## config.mk

```make
export PLATFORM = asap7
export DESIGN_NAME = irq_trap_ctrl
export DESIGN_NICKNAME = d
export VERILOG_FILES = /design/src/rtl/irq_trap_ctrl.sv
export SDC_FILE = /design/constraint.sdc
export NUM_CORES = 1
export LEC_CHECK = 0
export ABC_AREA = 1
export ABC_CLOCK_PERIOD_IN_PS = 190
export BUFFER_PORTS_ARGS = -buffer_cell BUFx2_ASAP7_75t_R
export CELL_PAD_IN_SITES_DETAIL_PLACEMENT = 0
export CELL_PAD_IN_SITES_GLOBAL_PLACEMENT = 2
export CORE_ASPECT_RATIO = 0.5
export CORE_MARGIN = 2.5
export CORE_UTILIZATION = 35
export CORNER = BC
export DETAILED_ROUTE_END_ITERATION = 16
export GPL_TIMING_DRIVEN = 0
export HOLD_SLACK_MARGIN = 3.0
export PLACE_DENSITY_LB_ADDON = 0.1
export SETUP_SLACK_MARGIN = 40.0
export SYNTH_ARGS = -nofsm -noshare
export SYNTH_HDL_FRONTEND = slang
export SYNTH_SLANG_ARGS = --single-unit
```

## constraint.sdc

```tcl
# times in ps, capacitances in fF
create_clock -name clk -period 190 [get_ports clk]
set_input_delay 0 -clock clk [delete_from_list [all_inputs] [get_ports clk]]
set_output_delay 0 -clock clk [all_outputs]
set_load 1 [all_outputs]
```

## src/rtl/irq_trap_ctrl.sv

```systemverilog
// rtl/irq_trap_ctrl.sv - machine-mode interrupt/trap controller with CSRs, flush and fetch redirect
//
// Ports:
//   clk, rst            clock; synchronous active-high reset
//   ext_irq, timer_irq  level-sensitive interrupt lines
//   ValidM, PCM, MretM  MEM-stage instruction valid flag, its PC, and whether it is mret
//   csr_we/waddr/wdata  CSR write port from writeback
//   csr_raddr/rdata     combinational CSR read port
//   Int_flush           flush every pipeline register this cycle
//   PCRedirectEn/PCRedirect  fetch redirect request and target
//   irq_pending         high while a trap waits for a real instruction in MEM
module irq_trap_ctrl #(
    parameter logic [31:0] RESET_MTVEC = 32'h0000_0000
) (
    input  logic        clk,
    input  logic        rst,
    input  logic        ext_irq,
    input  logic        timer_irq,
    input  logic        ValidM,
    input  logic [31:0] PCM,
    input  logic        MretM,
    input  logic        csr_we,
    input  logic [11:0] csr_waddr,
    input  logic [31:0] csr_wdata,
    input  logic [11:0] csr_raddr,
    output logic [31:0] csr_rdata,
    output logic        Int_flush,
    output logic        PCRedirectEn,
    output logic [31:0] PCRedirect,
    output logic        irq_pending
);

    localparam logic [11:0] ADDR_MSTATUS = 12'h300;
    localparam logic [11:0] ADDR_MIE     = 12'h304;
    localparam logic [11:0] ADDR_MTVEC   = 12'h305;
    localparam logic [11:0] ADDR_MEPC    = 12'h341;
    localparam logic [11:0] ADDR_MCAUSE  = 12'h342;
    localparam logic [11:0] ADDR_MIP     = 12'h344;

    localparam logic [31:0] ALIGN_MASK   = 32'hFFFF_FFFC;
    localparam logic [31:0] CAUSE_EXT    = 32'h8000_000B;
    localparam logic [31:0] CAUSE_TIMER  = 32'h8000_0007;

    typedef enum logic {
        IDLE,
        PENDING
    } state_t;

    state_t      state;
    state_t      state_nxt;

    logic        mstatus_mie;
    logic        mstatus_mpie;
    logic        mie_meie;
    logic        mie_mtie;
    logic [31:0] mtvec;
    logic [31:0] mepc;
    logic [31:0] mcause;

    logic        take;
    logic        trap_fire;
    logic        mret_fire;
    logic [31:0] cause;

    assign take  = mstatus_mie & ((ext_irq & mie_meie) | (timer_irq & mie_mtie));
    // Sampled in the flush cycle; if both lines have dropped by then the
    // trap still happens and is reported as a timer interrupt.
    assign cause = (ext_irq & mie_meie) ? CAUSE_EXT : CAUSE_TIMER;

    assign irq_pending = (state == PENDING);

    always_ff @(posedge clk) begin
        if (rst) begin
            state <= IDLE;
        end else begin
            state <= state_nxt;
        end
    end

    always_comb begin
        state_nxt    = state;
        Int_flush    = 1'b0;
        PCRedirectEn = 1'b0;
        PCRedirect   = 32'h0;
        trap_fire    = 1'b0;
        mret_fire    = 1'b0;
        if (!rst) begin
            case (state)
                IDLE: begin
                    if (take) begin
                        state_nxt = PENDING;
                    end
                    if (MretM && ValidM) begin
                        mret_fire    = 1'b1;
                        Int_flush    = 1'b1;
                        PCRedirectEn = 1'b1;
                        PCRedirect   = mepc;
                    end
                end
                PENDING: begin
                    // Wait for a real instruction so mepc always names one
                    // that will be re-executed after the handler returns.
                    if (ValidM) begin
                        trap_fire    = 1'b1;
                        Int_flush    = 1'b1;
                        PCRedirectEn = 1'b1;
                        PCRedirect   = mtvec;
                        state_nxt    = IDLE;
                    end
                end
                default: state_nxt = IDLE;
            endcase
        end
    end

    always_ff @(posedge clk) begin
        if (rst) begin
            mstatus_mie  <= 1'b0;
            mstatus_mpie <= 1'b0;
            mie_meie     <= 1'b0;
            mie_mtie     <= 1'b0;
            mtvec        <= RESET_MTVEC & ALIGN_MASK;
            mepc         <= 32'h0;
            mcause       <= 32'h0;
        end else begin
            if (csr_we) begin
                case (csr_waddr)
                    ADDR_MSTATUS: begin
                        if (!trap_fire && !mret_fire) begin
                            mstatus_mie  <= csr_wdata[3];
                            mstatus_mpie <= csr_wdata[7];
                        end
                    end
                    ADDR_MIE: begin
                        mie_meie <= csr_wdata[11];
                        mie_mtie <= csr_wdata[7];
                    end
                    ADDR_MTVEC: mtvec <= csr_wdata & ALIGN_MASK;
                    ADDR_MEPC: begin
                        if (!trap_fire) begin
                            mepc <= csr_wdata & ALIGN_MASK;
                        end
                    end
                    ADDR_MCAUSE: begin
                        if (!trap_fire) begin
                            mcause <= csr_wdata;
                        end
                    end
                    default: ;
                endcase
            end
            if (trap_fire) begin
                mepc         <= PCM & ALIGN_MASK;
                mcause       <= cause;
                mstatus_mpie <= mstatus_mie;
                mstatus_mie  <= 1'b0;
            end
            if (mret_fire) begin
                mstatus_mie  <= mstatus_mpie;
                mstatus_mpie <= 1'b1;
            end
        end
    end

    always_comb begin
        csr_rdata = 32'h0;
        case (csr_raddr)
            ADDR_MSTATUS: begin
                csr_rdata[3] = mstatus_mie;
                csr_rdata[7] = mstatus_mpie;
            end
            ADDR_MIE: begin
                csr_rdata[11] = mie_meie;
                csr_rdata[7]  = mie_mtie;
            end
            ADDR_MTVEC:  csr_rdata = mtvec;
            ADDR_MEPC:   csr_rdata = mepc;
            ADDR_MCAUSE: csr_rdata = mcause;
            ADDR_MIP: begin
                csr_rdata[11] = ext_irq;
                csr_rdata[7]  = timer_irq;
            end
            default: csr_rdata = 32'h0;
        endcase
    end

endmodule

```

==> metrics.cfg, run 1 <==
[run_status]
status = complete, but fails checks
violations = setup timing

[routing]
drc = 0
route.m3.wl_um = 1512
first_pass_iters = 4
viasPerCell = 6.712
drtAntennaViolNets = 0
wl_m2_um = 1328
finalWirelength_um = 3354
wl_per_cell_um = 2.531
drtIter0Drc = 65
dr_wl_m4_um = 271
via_count = 8894

[yosys]
synthAdderAreaFrac = 0
synthTopCellsByCount = 115 x INVx1, 114 x AND2x2, 97 x DFFHQNx1
synth_compound_area_frac = 0.2222
ys_ff_latch = 97
synth_xor_area_frac = 0
yosys.area_share.simple = 0.3853
syn_area_per_cell_um2 = 0.1183
async_flop_share = 0
yosysMostFrequentCell = INVx1
synth_ff_type = DFFHQNx1
synth_comb_area_leader = simple AND/OR/NAND/NOR gates
syn_inst = 852
yosys.area.top_type = DFFHQNx1
synth.top_cell.area_share = 0.2806
ys_top_cells_by_area = DFFHQNx1 28%, AND2x2 9.9%, OAI21x1 7.8%
synth_cell_types = 31
synth_seq_area_share = 0.2806
syn_area_um2 = 100.8
ys_warn_count = 1

[sta]
setup_ws_ps = -4.297
hold_viol_final = 0
slew_viol_final = 0
setup_viol = 14
tightest_slew_ps = 65.07
fmax_ghz = 5.147
fin_crit_ps = 194.3
timing.slew.headroom = 0.7967
clock_skew_ps = 2.413
rsz0062_at_grt = yes
fin_crit_sh = 1.023
hold-worst-slack_ps = 4.626

[finish]
final_layout_size_suffix_gt1_frac = 0.5843
syn2layout_area_growth_pct = 44.07
design_area_um2 = 145.2
ff_latch_area_um2 = 28.30
diodes = 0
final_net_count = 1329
multi_input_area_um2 = 65.99
fill_cells = 1567

[critical_path]
startpoint_type = register
worst_setup_path_end_kind = output pin
critPathKind = reg -> out
required_ps = 190
critPathMostFrequentCell = BUFx3
cp_top_family = buffers and inverters
cp_num_buf_inv = 6
critPathMaxStageDelay_ps = 55
crit_chain = INVx2, AND3x4, BUFx6f, INVx5, AND2x4, INVx3, BUFx3, BUFx3
worstPathArrival_ps = 194
cp_max_fo = 3
cp_slowest_cell = DFFHQNx2

[die]
design.core.area_um2 = 277.7
die_area_um2 = 493.0
die_w_um = 29
floorplan.initialDensity = 0.3630
io_pins = 162
rows = 43
die_h_um = 17

[power]
power.leakage_nw = 116.9
vdd_ir_drop_max_uv = 7840
switching_power_w = 0.0004501
p_comb_frac = 0.181
clkPwrFrac = 0.360
p_per_area_nw_per_um2 = 11550
pwr-share-seq = 0.459
p_int_w = 0.001228
switching_share = 0.2682

[placement]
finalWeightedCongestion = 0.5529
place_hpwl_um = 2365
dpl_worst_slack_ps = 2.776
numPortBuffers = 157
placed_area_um2 = 116.3

[clock_tree]
cts.sinks = 97
cts_buffers = 9
insertion_delay_ps = 44
cts_htree_levels = 3
clkTransAtPathRegs_ps = 16
cts_buffer_depth = 2
cts.root.buffer_cell = BUFx8
cts_tree = done

[global_routing]
grt_max_degree = 16
grt_pass1_vias = 8520
track_usage = 0.08124
globalRouteOverflowTotal = 0
grt_pass1_wl_um = 4805

[flow_run]
maxCapViolCount = 0

[min_path]
hp-class = in -> reg

-- cells in the final DEF, fill, tap and decap left out --
cell type,count
NAND2x2,49
AOI22x1,3
NOR3x1,7
AND2x4,71
AND3x4,1
AO32x1,30
OR3x1,26
OA21x2,28
INVx2,5
BUFx4f,8
AND2x2,73
INVx4,2
BUFx2,283
NOR3x2,1
BUFx12f,26
INVx3,7
TIELOx1,2
BUFx5,1
AO21x1,37
NAND3x1,9
AOI21x1,39
BUFx3,79
NOR2x2,38
INVx1,108
OAI21x1,67
NOR2x1,50
DFFHQNx1,96
NAND3x2,3
AND3x1,4
DFFHQNx2,1
BUFx8,9
BUFx6f,35
INVx6,1
NAND2x1,37
BUFx12,1
INVx5,2
-- metal layers --
metal | global-route usage | vias to the layer above | share of wire
M7 | 0 | - | 0
M6 | 0 | 0 | 0
M5 | 0.03257 | 0 | 0.072
M4 | 0.02861 | 146 | 0.081
M3 | 0.1577 | 480 | 0.45
M2 | 0.1770 | 4815 | 0.40
M1 | - | 3453 | -
-- tightest hold or removal path: stages --
cell	delay, ps
BUFx2	13
NAND3x1	11
NOR3x2	14
AO21x1	16
AOI21x1	7
-- flip-flops by register name, indices dropped and copies added (netlist names) --
signal / count
mtvec: 30
mstatus_mpie: 1
mepc: 30
mcause: 32
mie_mtie: 1
mie_meie: 1
mstatus_mie: 1
irq_pending: 1
-- timing repair --
item	in CTS	in global routing
cloned	13	2
setup buffers	30	4
hold buffers	164	0
gates resized for setup	195	48
hold endpoints to repair	97	0
setup endpoints to repair	124	125
pin swaps	83	52
-- cells by family after synthesis --
| kind of cell | count (synthesis) |
|---|---|
| buffers and inverters | 181 |
| flip-flops | 97 |
| AO/OA/AOI/OAI | 204 |
| other | 1 |
| AND/OR/NAND/NOR | 369 |
-- layout make-up --
class                   instances  area share
multi-input cells             573      0.4544
repair buffers                370      0.2203
flip-flops and latches         97      0.1949
plain buffers                  58     0.05582
inverters                     123     0.03996
well taps                      86     0.01727
clock buffers                  14     0.01536
clock inverters                 2    0.001506
tie cells                       2   0.0006024
-- power groups by stage --
stage	Clock, W	Sequential [W]	Combinational [W]
6_report	0.000605	0.000770	0.000303
5_1_grt	0.000631	0.000770	0.000315
4_1_cts	0.000608	0.000770	0.000301
3_5_place_dp	0	0.000797	0.000211
3_3_place_gp	0	0.000797	0.000209
2_1_floorplan	0	0.000797	0.000135
-- per-stage QoR --
stage | util | TNS [ps] | power [W] | std cells
2_1_floorplan | - | 0 | 0.0009315 | 853
3_3_place_gp | 0.4189 | 0 | 0.001006 | 1096
3_5_place_dp | 0.4189 | 0 | 0.001007 | 1096
4_1_cts | 0.5104 | -9.116 | 0.001680 | 1319
5_1_grt | 0.5229 | -168.0 | 0.001715 | 1325
6_report | 0.5229 | -22.51 | 0.001678 | 1325
-- worst paths after layout --
check                           slack (ps)  depth (start not counted)           end        start
worst min-delay path                     5                          5      mie_mtie       csr_we
worst min register to register          45                          3    mcause[21]   mcause[21]
worst max register to register          -2                         10     mcause[2]  irq_pending
worst max-delay path                    -4                          8  PCRedirectEn  irq_pending
Power figures use the tool's default switching activity.
==> run 2, diff against run 1 <==
--- a/config.mk
+++ b/config.mk
@@ -18,7 +18,6 @@
 export GPL_TIMING_DRIVEN = 0
 export HOLD_SLACK_MARGIN = 3.0
 export PLACE_DENSITY_LB_ADDON = 0.1
-export SETUP_SLACK_MARGIN = 40.0
 export SYNTH_ARGS = -nofsm -noshare
 export SYNTH_HDL_FRONTEND = slang
 export SYNTH_SLANG_ARGS = --single-unit
==> metrics.cfg, run 2 (same netlist as run 1, synthesis figures left out) <==
[critical_path]
worst_setup_path_end_kind = register
crit_chain = INVx2, AND3x4, BUFx6f, AOI21x1, BUFx6f, BUFx12f, BUFx12f, AND2x4, NOR2x2
required_ps = 228  ; +38 ps
startpoint_type = register
critPathMaxStageDelay_ps = 55  ; about the same
cp_top_family = buffers and inverters
cp_max_fo = 5  ; +2
cp_num_buf_inv = 5  ; -1
cp_slowest_cell = DFFHQNx2
worstPathArrival_ps = 232  ; +37 ps
critPathKind = reg -> reg

[routing]
via_count = 8634  ; -2.9%
finalWirelength_um = 3206  ; -4.4%
viasPerCell = 6.631  ; -1.2%
first_pass_iters = 3  ; -1
drtIter0Drc = 66  ; +1.5%
drc = 0  ; unchanged
drtAntennaViolNets = 0  ; unchanged
wl_per_cell_um = 2.462  ; -2.7%

[placement]
place_hpwl_um = 2380  ; +0.60%
dpl_worst_slack_ps = -12.55  ; -15.33 ps
finalWeightedCongestion = 0.5439  ; -1.6%
placed_area_um2 = 114.8  ; -1.3%
numPortBuffers = 157  ; unchanged

[finish]
multi_input_area_um2 = 61.48  ; -6.8%
fin_util = 0.4824  ; -0.04048
final_common_cell = BUFx2
largest-register = mcause
syn2layout_area_growth_pct = 32.92
fill_cells = 1646  ; +5.0%
final_net_count = 1306  ; -1.7%
design_area_um2 = 134.0  ; -7.7%
final_cell_mix = 323 x BUFx2, 113 x INVx1, 113 x AND2x2
final_layout_size_suffix_gt1_frac = 0.5428  ; -0.04158
ff_latch_area_um2 = 28.30  ; unchanged
reg.largest.list = mcause (32), mepc (30), mtvec (30)
largest_register_ff_count = 32  ; unchanged
diodes = 0  ; unchanged

[clock_tree]
cts_buffer_depth = 2  ; unchanged
cts_buffers = 9  ; unchanged
cts.sinks = 97  ; unchanged
cts_htree_levels = 3  ; unchanged
cts.root.buffer_cell = BUFx8
cts_tree = done
insertion_delay_ps = 44  ; about the same
clkTransAtPathRegs_ps = 15  ; about the same

[die]
io_pins = 162  ; unchanged
die_w_um = 29  ; unchanged
rows = 43  ; unchanged
die_area_um2 = 493.0  ; unchanged
design.core.area_um2 = 277.7  ; unchanged
die_h_um = 17  ; unchanged
floorplan.initialDensity = 0.3630  ; unchanged

[run_status]
status = complete, but fails checks
violations = setup timing

[sta]
setup_viol = 30  ; +16
hold-worst-slack_ps = 4.240  ; -0.3857 ps
hold_viol_final = 0  ; unchanged
fmax_ghz = 5.151  ; about the same
fin_crit_ps = 194.1  ; -0.1714 ps
rsz0062_at_grt = yes
slew_viol_final = 0  ; unchanged
fin_tns_setup_ps = -54.64  ; -32.13 ps
fin_crit_sh = 1.022  ; about the same
setup_ws_ps = -4.126  ; +0.1714 ps
clock_skew_ps = 1.975  ; -0.4374 ps
timing.slew.headroom = 0.7951  ; -0.001556
tightest_slew_ps = 65.57  ; +0.4978 ps

[power]
power.leakage_nw = 98.73  ; -16%
p_per_area_nw_per_um2 = 12660  ; +9.6%
vdd_ir_drop_max_uv = 7447  ; -5.0%

[global_routing]
busiest_layer = M2
track_usage = 0.07744  ; -0.003801
grt_pass1_wl_um = 4628  ; -3.7%
globalRouteOverflowTotal = 0  ; unchanged
grt.m2_usage = 0.1644  ; -0.01260
gr-usage-m4 = 0.02626  ; -0.002351
grt_max_degree = 20  ; +4
grt.m3_usage = 0.1546  ; -0.003063
grt_pass1_vias = 8249  ; -3.2%

[min_path]
hp-class = in -> reg

[flow_run]
maxCapViolCount = 0  ; unchanged

[run 2: cell count changes in the layout (fill, tap and decap cells not counted), moves of 2 or more]
cell and delta:
AND2x2 +40, AND2x4 -40, BUFx2 +40, NAND2x1 +32, NAND2x2 -32, BUFx3 -28
BUFx6f -20, BUFx12f -17, INVx1 +5, INVx3 -4, NOR2x1 +3, NOR2x2 -3
INVx5 +2
[run 2: power by group]
part / switching, W / internal, W / leakage (nW) / total (W)
clock: 0.000313 / 0.000325 / 2.29 / 0.000639
sequential: 0.000000294 / 0.000769 / 16.1 / 0.000770
combinational: 0.000145 / 0.000144 / 80.4 / 0.000288
[run 2: final cells by class]
cell class	count	area share
inverters	123	0.04200
tie cells	2	0.0006529
repair buffers	348	0.2007
well taps	86	0.01872
clock inverters	4	0.002829
multi-input cells	573	0.4589
clock buffers	12	0.01676
plain buffers	57	0.04831
flip-flops and latches	97	0.2112
[run 2: through the flow]
step	total power, W	instances
final	0.001697	1302
after global routing	0.001741	1302
after CTS	0.001708	1289
after detailed placement	0.001007	1096
after global placement	0.001006	1096
after floorplan	0.0009312	853
[run 2: per-layer routing]
layer	wire, um	share of wire
M2	1272	0.40
M3	1472	0.46
M4	241	0.075
M5	220	0.069
M6	0	0
M7	0	0
[run 2: final timing paths]
kind	startpoint	to	slack, ps	cells past startpoint
setup / recovery	irq_pending	mepc[8]	-4	9
hold / removal	csr_waddr[2]	mie_meie	4	5
setup reg to reg	irq_pending	mepc[8]	-4	9
hold reg to reg	mie_mtie	mie_mtie	47	2
[run 2: repair_timing]
action	CTS	global route
gates cloned	1	6
hold buffers	170	0
resized for setup	34	40
endpoints found under the setup margin	49	68
pin swaps	12	3
setup buffers	7	7
hold endpoints to repair	97	0
[run 2: worst register-to-register path: stages, from the launching register on]
cell,delay (ps)
DFFHQNx2,55
INVx2,12
AND3x4,24
BUFx6f,14
AOI21x1,9
BUFx6f,17
BUFx12f,15
BUFx12f,18
AND2x4,19
NOR2x2,6
==> run 3, diff against run 2 <==
--- a/config.mk
+++ b/config.mk
@@ -6,13 +6,13 @@
 export NUM_CORES = 1
 export LEC_CHECK = 0
 export ABC_AREA = 1
-export ABC_CLOCK_PERIOD_IN_PS = 190
+export ABC_CLOCK_PERIOD_IN_PS = 240
 export BUFFER_PORTS_ARGS = -buffer_cell BUFx2_ASAP7_75t_R
 export CELL_PAD_IN_SITES_DETAIL_PLACEMENT = 0
 export CELL_PAD_IN_SITES_GLOBAL_PLACEMENT = 2
 export CORE_ASPECT_RATIO = 0.5
 export CORE_MARGIN = 2.5
-export CORE_UTILIZATION = 35
+export CORE_UTILIZATION = 38
 export CORNER = BC
 export DETAILED_ROUTE_END_ITERATION = 16
 export GPL_TIMING_DRIVEN = 0
==> constraint.sdc (replaced) <==
# times in ps, capacitances in fF
create_clock -name clk -period 240 [get_ports clk]
set_input_delay 0 -clock clk [delete_from_list [all_inputs] [get_ports clk]]
set_output_delay 0 -clock clk [all_outputs]
set_load 1 [all_outputs]
==> metrics.cfg, run 3 (same netlist as run 1, synthesis figures left out) <==
[finish]
final_net_count = 1283  ; -1.8%
reg.largest.list = mcause (32), mepc (30), mtvec (30)
diodes = 0  ; unchanged
design_area_um2 = 130.0  ; -3.0%
final_common_cell = BUFx2
largest-register = mcause
fin_util = 0.5115  ; +0.02907
final_cell_mix = 357 x BUFx2, 115 x INVx1, 114 x AND2x2
syn2layout_area_growth_pct = 28.91
final_layout_size_suffix_gt1_frac = 0.5298  ; -0.01301
largest_register_ff_count = 32  ; unchanged

[sta]
slew_viol_final = 0  ; unchanged
fin_crit_sh = 0.9204
rsz0062_at_grt = no
tightest_slew_ps = 62.27  ; -3.295 ps
clock_skew_ps = 2.130  ; +0.1551 ps
fmax_ghz = 4.527
timing.slew.headroom = 0.8054  ; +0.01030
setup_ws_ps = 19.11  ; +23.24 ps
fin_crit_ps = 220.9
fin_tns_setup_ps = 0  ; +54.64 ps
hold_viol_final = 0  ; unchanged
hold-worst-slack_ps = 5.181  ; +0.9415 ps
setup_viol = 0  ; -100%

[clock_tree]
cts.root.buffer_cell = BUFx8
cts_htree_levels = 3  ; unchanged
cts_buffers = 9  ; unchanged
clkTransAtPathRegs_ps = 15  ; about the same
cts.sinks = 97  ; unchanged
cts_buffer_depth = 2  ; unchanged
cts_tree = done
insertion_delay_ps = 44  ; about the same
cts_setup_buffers = 0  ; -7

[routing]
dr_wl_m4_um = 226  ; -6.2%
first_pass_iters = 4  ; +1
finalWirelength_um = 3065  ; -4.4%
wl_per_cell_um = 2.404  ; -2.4%
route.m3.wl_um = 1388  ; -5.7%
drc = 0  ; unchanged
drtAntennaViolNets = 0  ; unchanged
highest_layer = M5
via_count = 8460  ; -2.0%
drtIter0Drc = 133  ; +100%
wl_m2_um = 1238  ; -2.7%
viasPerCell = 6.635  ; about the same

[run_status]
status = complete, no violations

[power]
p_per_area_nw_per_um2 = 10610  ; -16%
clkPwrFrac = 0.396  ; +0.020
switching_power_w = 0.0003581  ; -22%
pwr-share-seq = 0.442  ; -0.012
p_comb_frac = 0.162  ; -0.008
power.leakage_nw = 90.53  ; -8.3%
vdd_ir_drop_max_uv = 4677  ; -37%
switching_share = 0.2597  ; -0.01041
p_int_w = 0.001021  ; -18%

[global_routing]
grt_pass1_vias = 8208  ; -0.50%
track_usage = 0.08029  ; +0.002850
grt_max_degree = 17  ; -15%
grt_pass1_wl_um = 4534  ; -2.0%
globalRouteOverflowTotal = 0  ; unchanged

[flow_run]
maxCapViolCount = 0  ; unchanged

[placement]
numPortBuffers = 157  ; unchanged
place_hpwl_um = 2302  ; -3.3%
finalWeightedCongestion = 0.5396  ; -0.79%
dpl_worst_slack_ps = 39.09  ; +51.64 ps
placed_area_um2 = 114.7  ; -0.10%

[critical_path]
required_ps = 240  ; +12 ps
critPathKind = reg -> out
cp_max_fo = 10  ; +5
worstPathArrival_ps = 221  ; -11 ps
startpoint_type = register
worst_setup_path_end_kind = output pin

[die]
die_h_um = 16.52  ; -2.8%
die_w_um = 28.03  ; -3.3%
floorplan.initialDensity = 0.3968  ; +0.03383
design.core.area_um2 = 254.1  ; -8.5%
rows = 41  ; -4.7%
die_area_um2 = 463.0  ; -6.1%
io_pins = 162  ; unchanged

[min_path]
hp-class = in -> reg

==> run 3: metrics by stage <==
| stage | power, W | cells |
|---|---|---|
| 2_1_floorplan | 0.0007372 | 853 |
| 3_3_place_gp | 0.0007955 | 1092 |
| 3_5_place_dp | 0.0007964 | 1092 |
| 4_1_cts | 0.001384 | 1275 |
| 5_1_grt | 0.001408 | 1275 |
| 6_report | 0.001379 | 1275 |
==> run 3: cell type report <==
cell class              count  area, um^2
fillers                  1527       124.1
multi-input cells         573       61.24
flip-flops and latches     97       28.29
repair buffers            324       23.62
plain buffers              58       5.701
inverters                 123       5.540
clock buffers              13       2.595
well taps                  82       2.391
clock inverters             3      0.4957
tie cells                   2     0.08748
==> run 3: final timing paths <==
path / slack, ps / endpoint / depth (start not counted) / from
max: 19 / PCRedirect[27] / 5 / irq_pending
max reg2reg: 39 / mepc[24] / 7 / irq_pending
min reg2reg: 47 / mcause[31] / 2 / mcause[31]
min: 5 / mie_mtie / 5 / csr_we
==> run 3: repair_timing <==
| item | CTS | global route |
|---|---|---|
| endpoints found under the hold margin | 97 | 0 |
| gates resized for setup | 0 | 0 |
| hold buffers | 167 | 0 |
==> run 3: power groups by stage <==
stage / logic (W) / clock network, W / registers (W)
floorplan: 0.000106 / 0 / 0.000631
global placement: 0.000165 / 0 / 0.000631
detailed placement: 0.000166 / 0 / 0.000631
CTS: 0.000224 / 0.000550 / 0.000610
global route: 0.000233 / 0.000566 / 0.000609
finish: 0.000224 / 0.000545 / 0.000609
==> run 3: layer usage <==
| metal | global-route usage | vias to the layer above |
|---|---|---|
| M6 | 0 | 0 |
| M7 | 0 | - |
| M2 | 0.1751 | 4530 |
| M5 | 0.03195 | 0 |
| M4 | 0.02532 | 142 |
| M3 | 0.1583 | 424 |
| M1 | - | 3364 |
==> run 3: worst max-delay path, cell delays in order (launching register included) <==
cell,delay (ps)
DFFHQNx1,50
NAND3x1,27
INVx1,21
BUFx2,30
AO32x1,30
BUFx2,15
